`src/rtl/dsi_lane_arbiter.sv`:
```
// Shares the DSI lanes controller word interface between a video source (src0) and a
// command source (src1), sequencing lane/clock enable, streaming and the inter-packet gap.
module dsi_lane_arbiter #(
    parameter int READY_TIMEOUT  = 1024,
    parameter int GAP_CYCLES     = 8,
    parameter int CLK_CONTINUOUS = 0,
    parameter int CNT_W          = 16
) (
    input  logic        clk_sys,
    input  logic        rst,

    input  logic        s0_req,
    input  logic [31:0] s0_data,
    input  logic [3:0]  s0_strb,
    input  logic        s0_valid,
    input  logic        s0_last,
    output logic        s0_ready,

    input  logic        s1_req,
    input  logic [31:0] s1_data,
    input  logic [3:0]  s1_strb,
    input  logic        s1_valid,
    input  logic        s1_last,
    output logic        s1_ready,

    output logic [31:0] iface_write_data,
    output logic [3:0]  iface_write_strb,
    output logic        iface_write_rqst,
    output logic        iface_last_word,
    input  logic        iface_data_rqst,

    output logic        lines_enable,
    output logic        clock_enable,
    input  logic        lines_ready,
    input  logic        clock_ready,
    input  logic        data_underflow_error,

    output logic [1:0]  grant,
    output logic        busy,
    output logic        err_timeout,
    output logic        err_underflow,
    input  logic        err_clear
);

    localparam logic [CNT_W-1:0] TIMEOUT_LAST = CNT_W'(READY_TIMEOUT - 1);
    localparam logic [CNT_W-1:0] GAP_LAST     = CNT_W'(GAP_CYCLES - 1);

    typedef enum logic [1:0] {IDLE, ENABLE, STREAM, GAP} state_t;

    state_t           state;
    state_t           state_next;
    logic [1:0]       grant_q;
    logic [1:0]       grant_next;
    logic             last_grant;
    logic             last_grant_next;
    logic [CNT_W-1:0] cnt;
    logic [CNT_W-1:0] cnt_next;
    logic             clk_latched;
    logic             err_underflow_q;

    logic             lanes_up;
    logic             xfer;
    logic             sel_valid;
    logic             sel_last;
    logic [31:0]      sel_data;
    logic [3:0]       sel_strb;

    assign lanes_up  = lines_ready & clock_ready;
    assign sel_valid = grant_q[1] ? s1_valid : s0_valid;
    assign sel_last  = grant_q[1] ? s1_last  : s0_last;
    assign sel_data  = grant_q[1] ? s1_data  : s0_data;
    assign sel_strb  = grant_q[1] ? s1_strb  : s0_strb;
    assign xfer      = (state == STREAM) & sel_valid & iface_data_rqst;

    // last_grant resets to src1 so that src0 wins the first simultaneous request.
    always_ff @(posedge clk_sys or posedge rst) begin
        if (rst) begin
            state      <= IDLE;
            grant_q    <= 2'b00;
            last_grant <= 1'b1;
            cnt        <= '0;
        end else begin
            state      <= state_next;
            grant_q    <= grant_next;
            last_grant <= last_grant_next;
            cnt        <= cnt_next;
        end
    end

    always_ff @(posedge clk_sys or posedge rst) begin
        if (rst) begin
            clk_latched     <= 1'b0;
            err_underflow_q <= 1'b0;
        end else begin
            if (state == ENABLE)
                clk_latched <= 1'b1;
            if (data_underflow_error)
                err_underflow_q <= 1'b1;
            else if (err_clear)
                err_underflow_q <= 1'b0;
        end
    end

    always_comb begin
        state_next      = state;
        grant_next      = grant_q;
        last_grant_next = last_grant;
        cnt_next        = cnt;
        case (state)
            IDLE: begin
                if (s0_req && (!s1_req || last_grant)) begin
                    grant_next      = 2'b01;
                    last_grant_next = 1'b0;
                    cnt_next        = '0;
                    state_next      = ENABLE;
                end else if (s1_req) begin
                    grant_next      = 2'b10;
                    last_grant_next = 1'b1;
                    cnt_next        = '0;
                    state_next      = ENABLE;
                end
            end
            ENABLE: begin
                cnt_next = cnt + CNT_W'(1);
                if (lanes_up) begin
                    state_next = STREAM;
                end else if (cnt == TIMEOUT_LAST) begin
                    state_next = GAP;
                    cnt_next   = '0;
                end
            end
            STREAM: begin
                if (xfer && sel_last) begin
                    state_next = GAP;
                    cnt_next   = '0;
                end
            end
            GAP: begin
                // The minimum gap is served first; only then do we wait for the lanes to report LP.
                if (cnt < GAP_LAST)
                    cnt_next = cnt + CNT_W'(1);
                else if (!lines_ready)
                    state_next = IDLE;
            end
            default: state_next = IDLE;
        endcase
    end

    always_comb begin
        s0_ready         = 1'b0;
        s1_ready         = 1'b0;
        iface_write_data = '0;
        iface_write_strb = '0;
        iface_write_rqst = 1'b0;
        iface_last_word  = 1'b0;
        lines_enable     = 1'b0;
        clock_enable     = (CLK_CONTINUOUS != 0) & clk_latched;
        grant            = 2'b00;
        busy             = (state != IDLE);
        err_timeout      = 1'b0;
        case (state)
            ENABLE: begin
                lines_enable = 1'b1;
                clock_enable = 1'b1;
                grant        = grant_q;
                err_timeout  = !lanes_up && (cnt == TIMEOUT_LAST);
            end
            STREAM: begin
                lines_enable     = 1'b1;
                clock_enable     = 1'b1;
                grant            = grant_q;
                iface_write_data = sel_data;
                iface_write_strb = sel_strb;
                iface_last_word  = sel_last;
                iface_write_rqst = sel_valid;
                s0_ready         = grant_q[0] & s0_valid & iface_data_rqst;
                s1_ready         = grant_q[1] & s1_valid & iface_data_rqst;
            end
            default: ;
        endcase
    end

    assign err_underflow = err_underflow_q;

endmodule

```
`config.mk`:
```
export PLATFORM = ihp-sg13g2
export DESIGN_NAME = dsi_lane_arbiter
export DESIGN_NICKNAME = d
export VERILOG_FILES = /design/src/rtl/dsi_lane_arbiter.sv
export SDC_FILE = /design/constraint.sdc
export NUM_CORES = 1
export LEC_CHECK = 0
export ABC_CLOCK_PERIOD_IN_PS = 1300
export BUFFER_PORTS_ARGS = -buffer_cell sg13g2_buf_4
export CORE_UTILIZATION = 31
export CTS_BUF_LIST = sg13g2_buf_8
export DETAILED_ROUTE_END_ITERATION = 6
export PLACE_DENSITY = 0.69
export SYNTH_ARGS = -nofsm -noshare
export SYNTH_HDL_FRONTEND = slang
export SYNTH_SLANG_ARGS = --single-unit
```
`constraint.sdc`:
```
create_clock -name clk_sys -period 1.3 [get_ports clk_sys]
set_clock_uncertainty 0.05 [all_clocks]
set_input_delay 0.325 -clock clk_sys [delete_from_list [all_inputs] [get_ports clk_sys]]
set_output_delay 0.325 -clock clk_sys [all_outputs]
set_load 0.05 [all_outputs]
```
# == Word level (Yosys, flattened, before mapping) ==
# Cells that the tools add are included.
# word_totals
mem_bits_ro,0
in_bits,85
elab_cells,72
latchBits,0
output_inout_bits,47
ramBits,0
memories,0
reg_bits,22
# classes
shifts,0
addsub,1
multipliers,0
n_reduce_logical,14
eq_ne,10
n_lt_le_gt_ge,1
n_mux,34
bitwise,7
div,0
# op_table
operator,count
16-bit two-way mux,6
32-bit two-way mux,2
16-bit one-hot mux with 4 select lines,1
2-bit two-way mux,10
16-bit by 1-bit adder with 16-bit output (second input constant),1
16-bit by 10-bit equality test with 1-bit output (second input constant),1
16-bit by 3-bit < comparator with 1-bit output (second input constant),1
1-bit two-way mux,12
4-bit two-way mux,2
2-bit one-hot mux with 4 select lines,1
1-bit bitwise AND,7
2-bit inequality test (second input constant),3
2-bit nonzero test,3
5-bit AND reduction,1
2-bit equality test (second input constant),2
1-bit logical AND,3
3-bit by 2-bit inequality test with 1-bit output (second input constant),1
3-bit inequality test (second input constant),1
3-bit AND reduction,1
2-bit by 1-bit equality test with 1-bit output (second input constant),1
1-bit logical NOT,2
2-bit logical NOT,1
2-bit by 1-bit inequality test with 1-bit output (second input constant),1
2-bit AND reduction,1
other kinds (2),2

# == Depth between registers and ports, before layout ==
# Gate-level depths: netlist of the first run.
# logic_depth
word_depth,6
depth_mapped,8
ltp_nobuf,5

# == Worst setup path after synthesis of the first run ==
# OpenSTA, ideal clock, no wires.
# synth_path
path_kind,reg-to-output
start,register cnt[2]
end,output port err_timeout
setup_slack_ns,-0.208
required_time_ns,0.925
stages_incl_launch_ff,5
arrival_ns,1.133
n_path_buf,0
cell_sequence,dfrbpq_1 > nand4_1 > nor3_2 > and2_1 > and3_1
# synth_between
elab_chain_cells,3
# synth_lines
item,line_no,text
from (decl),56,logic [CNT_W-1:0] cnt;
from (signal assigned),86,cnt <= cnt_next;
16-bit by 10-bit equality test with 1-bit output,166,err_timeout = !lanes_up && (cnt == TIMEOUT_LAST);
1-bit logical AND,166,
1-bit two-way mux,161,case (state)
to (decl),40,"output logic err_timeout,"
# No other way between the ends.

# == Final worst setup path of the first run ==
# layout_path
start,register cnt[3]
end,output port err_timeout
# Same word-level chain as after synthesis.

==> out/metrics.yaml, run 1 <==
run_status:
  violations: "setup timing"
  run_status: "finished, violations left"
synthesis:
  syn_inst: 290
  avgSynthCellArea_um2: 11.9
  synth_area_leaders: "dfrbpq_1 (31%), nand2_1 (19%), a21oi_1 (12%), buf_1 (4.0%), o21ai_1 (3.7%)"
  yosys_warnings: 1
  netlist-cell-type-count: 30
  ys_ff_latch: 22
  synth_area_leader_cell: "dfrbpq_1"
  syn_area_um2: 3440
  ys_seq_area_share_pct: 31.3
  synthDominantCellAreaShare_pct: 31.3
  synth_nets: 375
route:
  ant_nets: 0
  wl_metal2_um: 6470
  drt_iter0_drc: 153
  finalWirelength_um: 12400
  vias: 2634
  drc: 0
  viasPerCell: 5.42
  wl_metal4_um: 288
  route.metal3.wl_um: 5610
  drt_pre_antenna_iters: 4
  wl_per_cell_um: 25.5
placement:
  dp_hpwl_um: 10100
  io_buffer_count: 131
  placed_cells: 460
  place_congestion: 0.513
finish:
  nFillCells: 551
  drive_above_1_share_pct: 49.6
  register_area_um2: 1090
  multi_input_area_um2: 2370
  syn2layout_area_growth_pct: 99.5
  nets: 570
  final_cells: 486
  diodes: 0
sta:
  whs_ns: 0.254
  hold_viol: 0
  setup_ws_ns: -0.0921
  drv_slew: 0
  post-route-period-util_pct: 107
  drv_fanout: 0
  finalSetupViolCount: 2
  rsz0062_at_grt: "true"
  fmax_mhz: 718
  slew_headroom_pct: 89.1
  worst_pin_slew_ns: 0.274
  period_minus_slack_ns: 1.39
global_route:
  antenna_found_initial: 0
  grt_pass1_vias: 2598
  overflow: 0
  grt_max_degree: 9
  grt_first_pass_wirelength_um: 17600
  grt_usage_pct: 7.92
floorplan:
  die_h_um: 140
  top_level_ports: 132
  start_util_pct: 32.2
  taps: 0
  coreArea_um2: 10700
  dieArea_um2: 19700
  rows: 27
  die_w_um: 140
setup_path:
  worstPathCellList: "nand4_1, nor3_2, and2_1, and3_2, buf_8"
  crit_buf_inv: 1
  worstSetupPathType: "reg -> out"
  worstSetupEndpointType: "output port"
  crit_path_top_delay_cell: "dfrbpq_2"
  required_ns: 0.93
  start_kind: "register"
  cp_data_arrival_time_ns: 1.02
  critPathTopFamily: "simple AND/OR/NAND/NOR gates"
  crit_fanout: 4
  cp_slowest_stage_delay_ns: 0.20
pwr:
  power.density_nw_per_um2: 747
  cellLeakagePower_nw: 317
  ir_drop_mv: 16.7
  p_total_mw: 5.12
clock_network:
  path_clk_slew_ns: 0.03
  h-tree-depth: 2
  cts_tree: "done"
  hold_buffers: 0
  clkSinkCount: 22
  insertion_delay_ns: 0.14
  cts_root_buf: "buf_8"
  clk_path_buf_depth: 2
  cts_buffers: 5
min_path:
  hold_class: "reg -> reg"
job:
  maxCapViolations: 0
metrics by stage:
step | setup WS (ns) | TNS (ns) | util, % | area, um2
after floorplan | -0.137 | -0.221 | - | 3600
after global placement | -0.00820 | -0.00820 | 55.2 | 5890
after detailed placement | -0.0383 | -0.0531 | 55.2 | 5890
after CTS | -0.103 | -0.289 | 58.6 | 6260
after global routing | -0.156 | -0.743 | 64.3 | 6860
final | -0.0921 | -0.118 | 64.3 | 6860
layer usage:
layer	vias to the layer above	track usage (%)	share of wire, %
Metal1	1392	-	-
Metal2	1185	18.9	52
Metal3	57	13.4	45
Metal4	0	0	2.3
Metal5	-	0	0
synth_stat cells, drive strengths merged:
cell type / instances
nor3: 12
and4: 2
and3: 2
o21ai: 14
a21o: 5
mux2: 3
nor2b: 3
xor2: 4
nand4: 6
and2: 5
dfrbpq: 22
or2: 1
nor2: 9
nand3: 9
a22oi: 3
xnor2: 1
nand2: 89
nand3b: 1
nand2b: 1
or4: 5
inv: 18
a21oi: 48
a221oi: 1
buf: 21
nor4: 5
power by group:
group          switching (mW)  internal [mW]
combinational            1.79           1.62
sequential              0.111           1.14
clock                   0.171          0.290
total                    2.07           3.05
cells by family (layout without fill, tap and decap cells):
group	Yosys count	in the layout	synth area share (%)
compound gates	71	71	19.7
flops	22	22	31.3
xor+xnor	5	5	2.11
mux	3	3	1.58
simple gates	150	150	37.9
buf+inv	39	235	7.38
cells in the final DEF (no fill, tap or decap), types with 7 or more instances in the layout:
| cell type | count |
|---|---|
| dfrbpq_2 | 8 |
| buf_2 | 12 |
| buf_1 | 41 |
| nand2_1 | 82 |
| a21oi_2 | 36 |
| inv_1 | 19 |
| nand3_1 | 9 |
| dfrbpq_1 | 14 |
| buf_4 | 102 |
| nor2_1 | 8 |
| buf_8 | 59 |
| a21oi_1 | 12 |
| nand2_2 | 7 |
| o21ai_1 | 14 |
repair_timing:
action	4_1_cts	5_1_grt
setup buffers	5	15
pin swaps	5	23
endpoints found under the setup margin	40	57
resized for setup	32	73
worst register-to-register path: stages, from the launching register on:
cell      delay (ns)
dfrbpq_2        0.20
nand4_1         0.18
buf_2           0.14
nor4_2          0.20
nand2_2         0.11
nor4_2          0.16
mux2_1          0.18
worst paths after layout:
path / start / to / slack [ns] / depth (start not counted)
worst max register to register: cnt[3]$_DFFE_PP0P_ / cnt[15]$_DFFE_PP0P_ / -0.03 / 6
worst min register to register: last_grant$_DFFE_PP1P_ / last_grant$_DFFE_PP1P_ / 0.25 / 1
worst min-delay path: last_grant$_DFFE_PP1P_ / last_grant$_DFFE_PP1P_ / 0.25 / 1
min in group asynchronous: rst / cnt[11]$_DFFE_PP0P_ / 0.57 / 2
worst max-delay path: cnt[3]$_DFFE_PP0P_ / err_timeout / -0.09 / 5
max in group asynchronous: rst / grant_q[0]$_DFFE_PP0P_ / 0.44 / 3
flip-flops by register name (all words and copies together) (netlist names):
signal and count:
cnt 16, err_underflow 1, grant_q 2, last_grant 1, state 2
layout make-up:
type	instances	area share, %
Clock buffer	5	1.72
Clock inverter	3	0.238
Inverter	18	1.53
Multi-Input combinational cell	229	34.5
Sequential cell	22	15.9
Timing Repair Buffer	209	46.1
Note: power is estimated with default switching activity, not from simulation.
==> inputs of run 2 (changes only) <==
--- a/config.mk
+++ b/config.mk
@@ -5,7 +5,7 @@
 export SDC_FILE = /design/constraint.sdc
 export NUM_CORES = 1
 export LEC_CHECK = 0
-export ABC_CLOCK_PERIOD_IN_PS = 1300
+export ABC_CLOCK_PERIOD_IN_PS = 1100
 export BUFFER_PORTS_ARGS = -buffer_cell sg13g2_buf_4
 export CORE_UTILIZATION = 31
 export CTS_BUF_LIST = sg13g2_buf_8
==> constraint.sdc (replaced) <==
create_clock -name clk_sys -period 1.1 [get_ports clk_sys]
set_clock_uncertainty 0.05 [all_clocks]
set_input_delay 0.275 -clock clk_sys [delete_from_list [all_inputs] [get_ports clk_sys]]
set_output_delay 0.275 -clock clk_sys [all_outputs]
set_load 0.05 [all_outputs]
==> run 2 against run 1 <==
Compared with the run above: final area rose by 17%; sequential share of layout area fell by 2.3 points; critical endpoint unchanged; register-to-register slack got worse by 0.18 ns; non-clock buffer count rose by 38; routed wire length up 22%; worst setup slack worse by 0.15 ns; the flow still finishes with violations (setup timing); worst hold slack worse by 0.014 ns; first-iteration DRC count increased by 31%; total power rose by 48%.
==> out/metrics.yaml, run 2 (synthesized netlist as in run 1, its figures left out) <==
run_status:
  run_status: "finished, violations left"
  violations: "setup timing"
finish:
  syn2layout_area_growth_pct: 134
  multi_input_area_um2: 2600
  nFillCells: 425
  nets: 608
  diodes: 0
  top_regs: "cnt x16, grant_q x2, state x2"
  largest_reg_flops: 16
  final_cell_mix: "buf_4 (87), buf_8 (74), buf_1 (61)"
  final_cell_area_um2: 8050
  largest-register: "cnt"
  final_common_cell: "buf_4"
  drive_above_1_share_pct: 61.0
  register_area_um2: 1090
floorplan:
  coreArea_um2: 10700
  rows: 27
  die_h_um: 140
  taps: 0
  top_level_ports: 132
  start_util_pct: 32.2
  dieArea_um2: 19700
  die_w_um: 140
sta:
  slew_headroom_pct: 92.4
  finalSetupViolCount: 63
  hold_viol: 0
  post-route-period-util_pct: 122
  period_minus_slack_ns: 1.34
  drv_fanout: 0
  tns_ns: -7.61
  drv_slew: 0
  setup_ws_ns: -0.242
  worst_pin_slew_ns: 0.190
  rsz0062_at_grt: "true"
  whs_ns: 0.241
  fmax_mhz: 745
job:
  maxCapViolations: 0
route:
  viasPerCell: 5.58
  vias: 2919
  drc: 0
  drt_pre_antenna_iters: 4
  route.metal3.wl_um: 6110
  ant_nets: 0
  drt_iter0_drc: 200
  wl_metal4_um: 504
  wl_metal2_um: 8420
  wl_per_cell_um: 28.8
  finalWirelength_um: 15100
setup_path:
  worstSetupPathType: "reg -> out"
  r2r_start: "cnt[15]$_DFFE_PP0P_"
  r2r_setup_slack_ns: -0.21
  required_ns: 0.77
  worstSetupEndpointType: "output port"
  crit_fanout: 2
  start_kind: "register"
  reg2reg_to: "cnt[5]$_DFFE_PP0P_"
  reg2reg_depth: 7
  cp_data_arrival_time_ns: 1.02
placement:
  placed_cell_area_um2: 6210
  post-place-ws_ns: -0.235
  place_congestion: 0.491
  io_buffer_count: 131
  dp_hpwl_um: 10700
pwr:
  ir_drop_mv: 11.7
  cellLeakagePower_nw: 282
  power.density_nw_per_um2: 945
clock_network:
  path_clk_slew_ns: 0.03
  hold_buffers: 0
  h-tree-depth: 2
  cts_tree: "done"
  cts_root_buf: "buf_8"
  cts_buffers: 5
  insertion_delay_ns: 0.14
  clkSinkCount: 22
  clk_path_buf_depth: 2
global_route:
  use_metal3_pct: 14.0
  grt_usage_pct: 9.35
  grt_use_metal4_pct: 0.592
  grt_max_degree: 9
  grt_first_pass_wirelength_um: 20700
  overflow: 0
  grt_use_metal2_pct: 24.0
  antenna_found_initial: 0
  grt_busiest_layer: "Metal2"
  grt_pass1_vias: 2781
min_path:
  hold_class: "in -> reg"
  hold_start: "data_underflow_error"
  min_path_cells: 2
  whs_endpoint: "err_underflow$_DFFE_PP0P_"
run 2: cell types whose count changed in the layout (fill, tap and decap cells not counted), moves of 2 or more:
cell	change
nand2_1	-50
nand2_2	+50
buf_1	+20
buf_4	-15
buf_8	+15
buf_16	+14
a21oi_1	-4
a21oi_2	+4
buf_2	+4
nor3_1	-3
nor3_2	+3
inv_1	-2
run 2: critical path, cell delays in order, from the launching register on:
cell      delay (ns)
dfrbpq_2        0.18
nand4_1         0.19
nor3_2          0.14
and2_1          0.12
and3_2          0.15
buf_8           0.09
run 2: per-layer routing:
metal,share of wire (%),vias to the layer above
Metal1,-,1467
Metal2,56,1352
Metal3,41,96
Metal4,3.3,4
Metal5,0.20,-
run 2: layout make-up:
class | count | area share [%]
timing repair buffer | 247 | 51.1
multi-input combinational | 229 | 32.3
sequential | 22 | 13.6
clock buffer | 5 | 1.47
inverter | 18 | 1.42
clock inverter | 2 | 0.135
run 2: worst max path at each step:
stage	from	to	slack, ns	depth (start not counted)
after global routing	cnt[3]$_DFFE_PP0P_	err_timeout	-0.34	5
after global placement	s0_last	cnt[11]$_DFFE_PP0P_	-0.18	7
final	cnt[3]$_DFFE_PP0P_	err_timeout	-0.24	5
after floorplan	cnt[0]$_DFFE_PP0P_	err_timeout	-0.28	4
after CTS	cnt[2]$_DFFE_PP0P_	err_timeout	-0.26	5
after detailed placement	s0_last	cnt[5]$_DFFE_PP0P_	-0.24	6
run 2: repair_timing:
action,in CTS,in global routing
setup buffers,13,17
cloned,0,0
endpoints found under the setup margin,63,64
gates resized for setup,146,60
pin swaps,52,35
run 2: stage by stage:
step	utilization, %	total power, mW	instances
floorplan	-	3.58	290
global placement	58.2	4.75	489
detailed placement	58.2	4.81	489
CTS	71.0	6.89	509
global route	75.4	7.90	523
finish	75.4	7.60	523
run 2: power breakdown:
part	switching (mW)	total, mW	internal, mW
combinational	2.63	5.61	2.98
clock	0.208	0.548	0.341
sequential	0.104	1.45	1.35
